`src/rtl/uart_pkg.sv`:
```
// Shared types and width helpers for the UART transmit scheduler.
package uart_pkg;

   typedef enum logic [1:0] {
      IDLE  = 2'd0,
      START = 2'd1,
      SEND  = 2'd2,
      GAP   = 2'd3
   } state_e;

   function automatic int max_int(input int a, input int b);
      return (a > b) ? a : b;
   endfunction

   // One shared counter must reach both the start timeout and the gap length.
   function automatic int cnt_width(input int timeout, input int gap);
      return $clog2(max_int(timeout, gap) + 1);
   endfunction

   // A single requester still needs a one-bit index.
   function automatic int id_width(input int n);
      return (n > 1) ? $clog2(n) : 1;
   endfunction

   localparam int DFLT_NUM_REQ = 4;
   localparam int GRANT_W      = id_width(DFLT_NUM_REQ);

endpackage

```
`src/rtl/uart_tx_scheduler_if.sv`:
```
// Client request bus plus transmitter handshake of the scheduler.
interface uart_tx_scheduler_if
   import uart_pkg::*;
#(
   parameter int NUM_REQ   = 4,
   parameter int DATA_BITS = 8
);
   localparam int ID_W = id_width(NUM_REQ);

   logic [NUM_REQ-1:0]           req;
   logic [NUM_REQ*DATA_BITS-1:0] req_data;
   logic [NUM_REQ-1:0]           ack;
   logic                         transmit;
   logic [DATA_BITS-1:0]         TxData;
   logic                         busy;
   logic [ID_W-1:0]              grant_id;
   logic                         active;
   logic                         start_err;

   modport master (
      input  req, req_data, busy,
      output ack, transmit, TxData, grant_id, active, start_err
   );

   modport slave (
      output req, req_data, busy,
      input  ack, transmit, TxData, grant_id, active, start_err
   );

endinterface

```
`src/rtl/uart_rr_arbiter.sv`:
```
// Combinational round-robin pick: first set req bit at or above rr_ptr, wrapping.
module uart_rr_arbiter
   import uart_pkg::*;
#(
   parameter int NUM_REQ = 4,
   parameter int ID_W    = id_width(NUM_REQ)
) (
   input  logic [NUM_REQ-1:0] req,
   input  logic [ID_W-1:0]    rr_ptr,
   output logic [NUM_REQ-1:0] win_onehot,
   output logic [ID_W-1:0]    win_idx
);

   logic [ID_W:0] cand;
   logic          found;

   // Walk the requesters starting at rr_ptr; one extra bit keeps the wrap exact.
   always_comb begin
      win_onehot = '0;
      win_idx    = '0;
      found      = 1'b0;
      cand       = '0;
      for (int i = 0; i < NUM_REQ; i++) begin
         cand = {1'b0, rr_ptr} + (ID_W+1)'(i);
         if (cand >= (ID_W+1)'(NUM_REQ)) begin
            cand = cand - (ID_W+1)'(NUM_REQ);
         end
         if (!found && req[cand[ID_W-1:0]]) begin
            found   = 1'b1;
            win_idx = cand[ID_W-1:0];
         end
      end
      if (found) begin
         win_onehot = NUM_REQ'(1) << win_idx;
      end
   end

endmodule

```
`src/rtl/uart_tx_scheduler.sv`:
```
// Round-robin sharing of one UART transmitter between NUM_REQ clients.
//
// state | meaning
// IDLE  | waiting for a request while the transmitter is not busy
// START | transmit held high until busy rises or the start timeout expires
// SEND  | frame in progress, waiting for busy to fall
// GAP   | inter-frame idle time before re-arbitration
module uart_tx_scheduler
   import uart_pkg::*;
#(
   parameter int DATA_BITS     = 8,
   parameter int NUM_REQ       = 4,
   parameter int START_TIMEOUT = 65535,
   parameter int GAP_CYCLES    = 16
) (
   input  logic               clk,
   input  logic               reset,
   uart_tx_scheduler_if.master bus
);

   localparam int ID_W  = id_width(NUM_REQ);
   localparam int CNT_W = cnt_width(START_TIMEOUT, GAP_CYCLES);
   localparam logic [CNT_W-1:0] START_LAST = CNT_W'(START_TIMEOUT - 1);
   localparam logic [CNT_W-1:0] GAP_LAST   = CNT_W'((GAP_CYCLES > 0) ? GAP_CYCLES - 1 : 0);
   localparam logic [ID_W-1:0]  PTR_MAX    = ID_W'(NUM_REQ - 1);
   // With no gap configured, a finished or aborted frame returns straight to IDLE.
   localparam state_e AFTER_FRAME = (GAP_CYCLES == 0) ? IDLE : GAP;

   state_e               state, state_nxt;
   logic [CNT_W-1:0]     cnt, cnt_nxt;
   logic [ID_W-1:0]      rr_ptr, rr_ptr_nxt;
   logic [ID_W-1:0]      grant_id_q, grant_id_nxt;
   logic [ID_W-1:0]      win_idx;
   logic [NUM_REQ-1:0]   ack_q, ack_nxt, win_onehot;
   logic [DATA_BITS-1:0] tx_data_q, tx_data_nxt;
   logic                 transmit_q, transmit_nxt;
   logic                 start_err_q, start_err_nxt;
   logic [DATA_BITS-1:0] req_word [NUM_REQ];

   for (genvar g = 0; g < NUM_REQ; g++) begin : g_lane
      assign req_word[g] = bus.req_data[g*DATA_BITS +: DATA_BITS];
   end

   uart_rr_arbiter #(
      .NUM_REQ (NUM_REQ),
      .ID_W    (ID_W)
   ) u_arb (
      .req        (bus.req),
      .rr_ptr     (rr_ptr),
      .win_onehot (win_onehot),
      .win_idx    (win_idx)
   );

   // Next-state and registered-output decisions; busy beats a same-cycle timeout.
   always_comb begin
      state_nxt     = state;
      rr_ptr_nxt    = rr_ptr;
      grant_id_nxt  = grant_id_q;
      tx_data_nxt   = tx_data_q;
      transmit_nxt  = transmit_q;
      ack_nxt       = '0;
      start_err_nxt = 1'b0;
      cnt_nxt       = cnt;
      unique case (state)
         IDLE: begin
            if (|bus.req && !bus.busy) begin
               state_nxt    = START;
               tx_data_nxt  = req_word[win_idx];
               grant_id_nxt = win_idx;
               ack_nxt      = win_onehot;
               transmit_nxt = 1'b1;
               rr_ptr_nxt   = (win_idx == PTR_MAX) ? '0 : win_idx + 1'b1;
            end
         end
         START: begin
            if (bus.busy) begin
               transmit_nxt = 1'b0;
               state_nxt    = SEND;
            end else if (cnt == START_LAST) begin
               transmit_nxt  = 1'b0;
               start_err_nxt = 1'b1;
               state_nxt     = AFTER_FRAME;
            end
         end
         SEND: begin
            if (!bus.busy) begin
               state_nxt = AFTER_FRAME;
            end
         end
         GAP: begin
            if (cnt == GAP_LAST) begin
               state_nxt = IDLE;
            end
         end
         default: state_nxt = IDLE;
      endcase
      if (state_nxt != state) begin
         cnt_nxt = '0;
      end else if (state == START || state == GAP) begin
         cnt_nxt = cnt + 1'b1;
      end
   end

   // State and output registers with synchronous reset.
   always_ff @(posedge clk) begin
      if (reset) begin
         state       <= IDLE;
         cnt         <= '0;
         rr_ptr      <= '0;
         grant_id_q  <= '0;
         tx_data_q   <= '0;
         transmit_q  <= 1'b0;
         ack_q       <= '0;
         start_err_q <= 1'b0;
      end else begin
         state       <= state_nxt;
         cnt         <= cnt_nxt;
         rr_ptr      <= rr_ptr_nxt;
         grant_id_q  <= grant_id_nxt;
         tx_data_q   <= tx_data_nxt;
         transmit_q  <= transmit_nxt;
         ack_q       <= ack_nxt;
         start_err_q <= start_err_nxt;
      end
   end

   assign bus.ack       = ack_q;
   assign bus.transmit  = transmit_q;
   assign bus.TxData    = tx_data_q;
   assign bus.grant_id  = grant_id_q;
   assign bus.start_err = start_err_q;
   assign bus.active    = (state == START) || (state == SEND);

endmodule

```
`src/flat_wrapper.sv`:
```
// flat-port wrapper written by rule: the top's interface ports become plain ports
module uart_tx_scheduler_flat import uart_pkg::*;
#(
   parameter int DATA_BITS     = 8,
   parameter int NUM_REQ       = 4,
   parameter int START_TIMEOUT = 65535,
   parameter int GAP_CYCLES    = 16
)
  (clk, reset, bus_req, bus_req_data, bus_busy, bus_ack, bus_transmit, bus_TxData, bus_grant_id, bus_active, bus_start_err);
  uart_tx_scheduler_if #(.NUM_REQ(NUM_REQ), .DATA_BITS(DATA_BITS)) bus_i ();
  input  logic clk;
  input  logic reset;
  input wire logic [$bits(bus_i.req)-1:0] bus_req;
  input wire logic [$bits(bus_i.req_data)-1:0] bus_req_data;
  input wire logic [$bits(bus_i.busy)-1:0] bus_busy;
  output wire logic [$bits(bus_i.ack)-1:0] bus_ack;
  output wire logic [$bits(bus_i.transmit)-1:0] bus_transmit;
  output wire logic [$bits(bus_i.TxData)-1:0] bus_TxData;
  output wire logic [$bits(bus_i.grant_id)-1:0] bus_grant_id;
  output wire logic [$bits(bus_i.active)-1:0] bus_active;
  output wire logic [$bits(bus_i.start_err)-1:0] bus_start_err;
  assign bus_i.req = bus_req;
  assign bus_i.req_data = bus_req_data;
  assign bus_i.busy = bus_busy;
  assign bus_ack = bus_i.ack;
  assign bus_transmit = bus_i.transmit;
  assign bus_TxData = bus_i.TxData;
  assign bus_grant_id = bus_i.grant_id;
  assign bus_active = bus_i.active;
  assign bus_start_err = bus_i.start_err;
  uart_tx_scheduler #(.DATA_BITS(DATA_BITS), .NUM_REQ(NUM_REQ), .START_TIMEOUT(START_TIMEOUT), .GAP_CYCLES(GAP_CYCLES)) u_core (.clk(clk), .reset(reset), .bus(bus_i));
endmodule
```
`config.mk`:
```
export PLATFORM = ihp-sg13g2
export DESIGN_NAME = uart_tx_scheduler_flat
export DESIGN_NICKNAME = d
export VERILOG_FILES = /design/src/rtl/uart_pkg.sv /design/src/rtl/uart_tx_scheduler_if.sv /design/src/rtl/uart_rr_arbiter.sv /design/src/rtl/uart_tx_scheduler.sv /design/src/flat_wrapper.sv
export SDC_FILE = /design/constraint.sdc
export NUM_CORES = 1
export LEC_CHECK = 0
export ABC_AREA = 1
export BUFFER_PORTS_ARGS = -buffer_cell sg13g2_buf_2
export CORE_ASPECT_RATIO = 1.2
export CORE_UTILIZATION = 55
export CTS_BUF_LIST = sg13g2_buf_8 sg13g2_buf_16
export CTS_CLUSTER_DIAMETER = 40
export DETAILED_ROUTE_END_ITERATION = 12
export PLACE_DENSITY = 0.82
export SLEW_MARGIN = 30
export SYNTH_ARGS = -nofsm -noshare
export SYNTH_HDL_FRONTEND = slang
export SYNTH_SLANG_ARGS = --single-unit
```
`constraint.sdc`:
```
create_clock -name clk -period 1.48 [get_ports clk]
set_input_delay 0 -clock clk [delete_from_list [all_inputs] [get_ports clk]]
set_output_delay 0 -clock clk [all_outputs]
set_load 0.02 [all_outputs]
```
==> results.md, run 1 <==
* Tcrit/Tclk final at 0.925
* Seq/Total Area, Yosys at 0.435
* Die Ht at 129 microns
* Clk pwr share at 0.242
* DP Worst Slack at 0.0385 ns
* Antenna Cells at 0
* GRT Util Overall at 0.0767
* Initial core utilization at 0.575
* Max-slew violation count at 0
* Drt total wl at 8120 microns
* Critical path endpoint category: flip-flop
* Final Skew at 0.00200 ns
* Drt pass-1 iters at 4
* Share of cells above drive strength 1 at 0.249
* Well Taps at 0
* Row cnt at 24
* CTS Buffer Depth at 2
* Hold_ws at 0.0145 ns
* Crit-path cells: buf_1 > xnor2_1 > nand2_2 > nand2_2 > nand2_1 > nand2_1 > nand2_2 > nand2_2 > buf_4 > buf_2 > nand2b_1 > nand3_1 > nand3_1
* Placed cells at 394
* Final setup fails at 0
* Hold crit path type: input pin to flip-flop
* Netlist cell types at 29
* First-pass GRT wire length at 12200 microns
* Flop pwr share at 0.507
* Sw Share at 0.256
* Syn avg cell area at 13.6 sq um
* Worst setup margin at 0.112 ns
* Gate power share at 0.251
* Pleak at 143 nW
* Pins over their fanout limit at 0
* CTS tree: built
* Die area at 0.0146 sq mm
* Synth area leaders: dfrbpq_1, nand2_1, nand3_1
* Tot Pwr at 2.98 mW
* Yosys reg bits at 36
* Outcome: finished, final reports clean
* Wire per inst at 19.3 microns
* CTS Buf Count at 9
* Syn Inst Count at 299
* Worst Setup Path Type: flip-flop to flip-flop
* Worst path slowest cell: dfrbpq_2
* CTS Root Cell: buf_8
* Post-detail-place hpwl at 6400 microns
* Io pins at 56
* Syn Std Cell Area at 0.00406 sq mm
* Relative slew margins at 0.900
* Slowest cell delay on critical path at 0.25 ns
* Via count at 2173
* Area growth syn-to-layout at 26.9%
* Crit-path max FO at 8
* Number of non-filler instances in the completed layout at 422
* Drt initial violations at 146
* DRC violation count after routing at 0
* Via-to-Cell Ratio at 5.15
* Internal at 2.21 mW
* Number of global-route vias before repair at 2062
* Worst-margin pin slew at 0.251 ns
* PortBufs at 55
* Worst IR Drop VDD at 4.17 mV
* Fin. Hold Viols at 0
* Final Util at 0.730
* FMAX at 731 MHz
* Crit path DAT at 1.41 ns
* Startpoint Class: flip-flop
* R2R setup slack at 0.11 ns
* Pwr Density at 579 mW/mm^2
* Worst skew pair latency at 0.17 ns
* GR Overflow Total at 0
* Cell taking the most area after synthesis: dfrbpq_1
* Initial antenna violation count at 0
* Max-cap violation count at 0
* Die Width at 113 microns
* Largest net degree at the start of global routing at 9
* DRT antenna net count at 0
* Tmin final at 1.37 ns
* Core Area at 0.00705 sq mm
* Synth top area share at 0.435
* Most frequent CP cell: nand2_2
* GP Congestion at 0.436
* CP required at 1.52 ns
* Switch Pwr at 0.763 mW
* Syn. warnings at 1
* CTS clk-pin slew, worst paths at 0.03 ns
* CTS sink count at 36
* H-tree levels at 3
* Fin nets at 459
-- critical path: cells and delay by family (launching register included) --
kind | cells | cell delay [ns]
buf+inv | 3 | 0.32
simple gates | 9 | 0.57
flops | 1 | 0.25
xor+xnor | 1 | 0.12
-- cells in the final DEF, fill, tap and decap left out --
cell type and instances:
tiehi 36, buf_2 58, dlygate4sd3_1 1, dfrbpq_2 2, o21ai_1 8, a21oi_2 1
inv_1 47, a21oi_1 12, nor3_2 4, xnor2_1 3, nand2_1 58, dfrbpq_1 34
and2_1 1, nor2b_2 1, nor3_1 16, inv_2 5, nand3_1 27, nand4_1 3
buf_8 10, nor2_2 6, xor2_1 2, buf_1 20, a21o_1 1, nand2b_1 8
nand2_2 16, inv_8 1, buf_4 1, nor4_1 9, nor2b_1 4, and3_1 3
nor2_1 24
-- metrics by stage --
step	TNS, ns	cell area (sq um)
2_1_floorplan	0	4310
5_1_grt	-0.0166	5150
3_3_place_gp	0	4780
6_report	0	5150
4_1_cts	0	5030
3_5_place_dp	0	4780
-- path summary, 6_finish.rpt --
path / startpoint / end / cells past startpoint
setup / recovery: u_core.rr_ptr[0] / u_core.bus.TxData[0] / 13
hold reg to reg: u_core.bus.TxData[1] / u_core.bus.TxData[1] / 2
setup reg to reg: u_core.rr_ptr[0] / u_core.bus.TxData[0] / 13
hold / removal: reset / u_core.rr_ptr[1] / 2
-- registers in the layout (all words and copies together) (netlist names) --
signal / cells
u_core.bus.TxData: 8
u_core.bus.ack: 4
u_core.bus.grant_id: 2
u_core.bus.start_err: 1
u_core.bus.transmit: 1
u_core.cnt: 16
u_core.rr_ptr: 2
u_core.state: 2
-- cell usage after synthesis --
cell / n
xnor2_1: 3
buf_1: 1
nand4_1: 3
inv_2: 5
nor2b_1: 4
and3_1: 3
inv_8: 1
nor4_1: 9
xor2_1: 2
nor2b_2: 1
a21oi_2: 1
nor2_2: 6
nand2_1: 59
o21ai_1: 8
dfrbpq_1: 36
buf_8: 2
and2_1: 1
a21oi_1: 12
inv_1: 43
buf_16: 1
nand2b_1: 8
tiehi: 1
buf_4: 2
a21o_1: 1
nor3_1: 16
nand2_2: 15
nor2_1: 24
nand3_1: 27
nor3_2: 4
-- cells by family (layout without fill, tap and decap cells) --
kind of cell / count (synthesis) / in the layout / share of synthesized area
compound gates: 22 / 22 / 0.0515
xor+xnor: 5 / 5 / 0.0179
buf+inv: 55 / 143 / 0.103
flops: 36 / 36 / 0.435
other cells: 1 / 36 / 0.00179
simple gates: 180 / 180 / 0.391
-- power groups by stage --
stage | Sequential [mW] | Clock (mW) | Combinational, mW
3_3_place_gp | 1.52 | 0 | 0.675
5_1_grt | 1.52 | 0.775 | 0.829
4_1_cts | 1.51 | 0.735 | 0.707
6_report | 1.51 | 0.720 | 0.749
3_5_place_dp | 1.52 | 0 | 0.698
2_1_floorplan | 1.55 | 0 | 0.495
-- final cells by class --
cell class | count | area (sq um)
clock buffers | 9 | 212
clock inverters | 4 | 21.8
fillers | 362 | 1910
inverters | 49 | 288
multi-input cells | 207 | 1870
flip-flops and latches | 36 | 1770
tie cells | 36 | 261
repair buffers | 81 | 726
-- what timing repair did --
item / 4_1_cts / 5_1_grt
hold buffers: 1 / 0
gates resized for setup: 0 / 6
setup endpoints to repair: 0 / 15
setup buffers: 0 / 14
hold endpoints to repair: 1 / 0
-- metal layers --
| layer | global-route usage | wire (microns) | up-vias |
|---|---|---|---|
| Metal1 | - | - | 1195 |
| Metal2 | 0.216 | 4850 | 915 |
| Metal3 | 0.104 | 2940 | 63 |
| Metal4 | 0.000995 | 336 | 0 |
| Metal5 | 0 | 0 | - |
Note: power is estimated with default switching activity, not from simulation.
==> inputs of run 2 (changes only) <==
CAP_MARGIN = 10   (was unset)
REMOVE_ABC_BUFFERS = 1   (was unset)
==> run 2 against run 1 <==
  * Core utilization fell by 1.4 points
  * Maximum frequency rose by 1.5%
  * Via count fell by 1.6%
  * Global-route usage did not move
  * Worst hold slack improved by 0.0065 ns
  * Count of clock-buffer cells in the layout did not move
  * Worst setup slack improved by 0.020 ns
  * Clock power barely moved
==> results.md, run 2 (synthesized netlist as in run 1, its figures left out) <==
* Most frequent CP cell: nand2_2
* Post-route cell area at 0.00505 sq mm
* Internal at 2.21 mW
* Critical path endpoint category: flip-flop
* Sw Share at 0.253
* Well Taps at 0
* Hold EP: u_core.rr_ptr[1]
* Die Width at 113 microns
* Post-detail-place hpwl at 6230 microns
* Worst Hold Launch: reset
* Wire per inst at 19.1 microns
* Share of cells above drive strength 1 at 0.254
* Row cnt at 24
* GRT Util Overall at 0.0767
* Max-cap violation count at 0
* Final setup fails at 0
* Number of non-filler instances in the completed layout at 409
* Most frequent cells in the layout: nand2_1, buf_2, inv_1
* Hold crit path type: input pin to flip-flop
* Via-to-Cell Ratio at 5.23
* Initial antenna violation count at 0
* FMAX at 741 MHz
* PortBufs at 55
* Worst-margin pin slew at 0.332 ns
* Number of global-route vias before repair at 2083
* Largest net degree at the start of global routing at 9
* Max-slew violation count at 0
* CTS Root Cell: buf_8
* Drt total wl at 7800 microns
* CTS sink count at 36
* Gate power share at 0.245
* H-tree levels at 3
* Fin nets at 446
* CTS Buf Count at 9
* Clk pwr share at 0.244
* Drt initial violations at 106
* Switch Pwr at 0.747 mW
* CTS Buffer Depth at 2
* Pins over their fanout limit at 0
* Worst path slowest cell: dfrbpq_2
* GP Congestion at 0.436
* Final Util at 0.716
* CTS tree: built
* Placed cells at 394
* Largest register FFs at 16
* Top reg by flops: u_core.cnt
* Startpoint Class: flip-flop
* R2R setup slack at 0.13 ns
* Initial core utilization at 0.575
* CP required at 1.53 ns
* Placed instance area at 0.00478 sq mm
* Pwr Density at 585 mW/mm^2
* Final Skew at 0.00272 ns
* Hold Path Depth at 2
* Slowest cell delay on critical path at 0.25 ns
* Via count at 2139
* Outcome: finished, final reports clean
* Crit-path cells: buf_1 > xor2_1 > nand2_1 > nand2_2 > nand4_1 > nand2_2 > nand2_2 > nor3_1 > nor2_1 > nand3_1
* Final TNS setup at 0 ns
* First-pass GRT wire length at 12200 microns
* Worst IR Drop VDD at 7.11 mV
* Fin. Hold Viols at 0
* Area growth syn-to-layout at 24.5%
* Pleak at 150 nW
* Antenna Cells at 0
* Worst skew pair latency at 0.17 ns
* Die area at 0.0146 sq mm
* RSZ-0062 raised after global routing: no
* CTS clk-pin slew, worst paths at 0.03 ns
* Worst Setup Path Type: flip-flop to flip-flop
* Io pins at 56
* Relative slew margins at 0.868
* Core Area at 0.00705 sq mm
* Flop pwr share at 0.511
* Crit-path max FO at 7
* Worst r2r src: u_core.rr_ptr[0]
* Drt pass-1 iters at 4
* R2r endpoint: u_core.bus.TxData[7]
* Reg2Reg Depth at 10
* Crit path DAT at 1.40 ns
* GR Overflow Total at 0
* Die Ht at 129 microns
* Fillcell total at 360
* DRC violation count after routing at 0
* Most common cell after layout, fill and taps aside: nand2_1
* Tmin final at 1.35 ns
* Tcrit/Tclk final at 0.911
* DRT antenna net count at 0
## run 2: changes by cell type in the layout (fill, tap and decap cells not counted)
cell	previous run	this run
buf_1	20	8
buf_2	58	57
inv_1	47	46
inv_2	5	6
nand2_1	58	59
nand2_2	16	15
## run 2: per-stage QoR
step	hold slack (ns)	total power, mW	setup WS (ns)
6_report	0.0210	2.95	0.131
4_1_cts	0.0120	2.96	0.0122
3_5_place_dp	0.161	2.23	0.0421
2_1_floorplan	0.0499	1.96	0.0498
3_3_place_gp	0.160	2.22	0.0986
5_1_grt	0.0133	3.10	0.00965
## run 2: how the worst max path moves through the flow
stage          slack, ns                    to              from
2_1_floorplan       0.05  u_core.bus.TxData[6]  u_core.rr_ptr[0]
3_3_place_gp         0.1  u_core.bus.TxData[4]  u_core.rr_ptr[0]
3_5_place_dp        0.04  u_core.bus.TxData[0]  u_core.rr_ptr[0]
4_1_cts             0.01  u_core.bus.TxData[3]  u_core.rr_ptr[0]
5_1_grt             0.01        u_core.cnt[15]     u_core.cnt[1]
6_report            0.13  u_core.bus.TxData[7]  u_core.rr_ptr[0]
## run 2: per-layer routing
metal | GRT usage | wire, microns | up-vias | part of all wire
Metal3 | 0.107 | 2990 | 39 | 0.38
Metal2 | 0.213 | 4620 | 931 | 0.59
Metal5 | 0 | 0 | - | 0
Metal1 | - | - | 1169 | -
Metal4 | 0 | 195 | 0 | 0.025
## run 2: final cells by class
type / count / area, sq um / area share
Multi-Input combinational cell: 207 / 1870 / 0.370
Sequential cell: 36 / 1770 / 0.350
Tie cell: 36 / 261 / 0.0517
Timing Repair Buffer: 68 / 630 / 0.125
Clock inverter: 4 / 21.8 / 0.00431
Clock buffer: 9 / 212 / 0.0420
Inverter: 49 / 290 / 0.0575
## run 2: power groups by stage
| stage | clock network (mW) | registers, mW | logic [mW] |
|---|---|---|---|
| 5_1_grt | 0.784 | 1.52 | 0.801 |
| 4_1_cts | 0.739 | 1.51 | 0.718 |
| 3_3_place_gp | 0 | 1.51 | 0.704 |
| 3_5_place_dp | 0 | 1.52 | 0.713 |
| 2_1_floorplan | 0 | 1.56 | 0.404 |
| 6_report | 0.720 | 1.51 | 0.725 |
## run 2: worst max-delay path, delay by kind of cell, from the launching register on
kind | cells | cell delay, ns
flip-flops | 1 | 0.25
XOR/XNOR | 1 | 0.11
AND/OR/NAND/NOR | 8 | 0.72
buffers and inverters | 1 | 0.13
## run 2: timing repair
action | 4_1_cts | 5_1_grt
gates resized for setup | 0 | 4
setup buffers | 0 | 1
hold endpoints to repair | 1 | 0
endpoints found under the setup margin | 0 | 12
hold buffers | 1 | 0
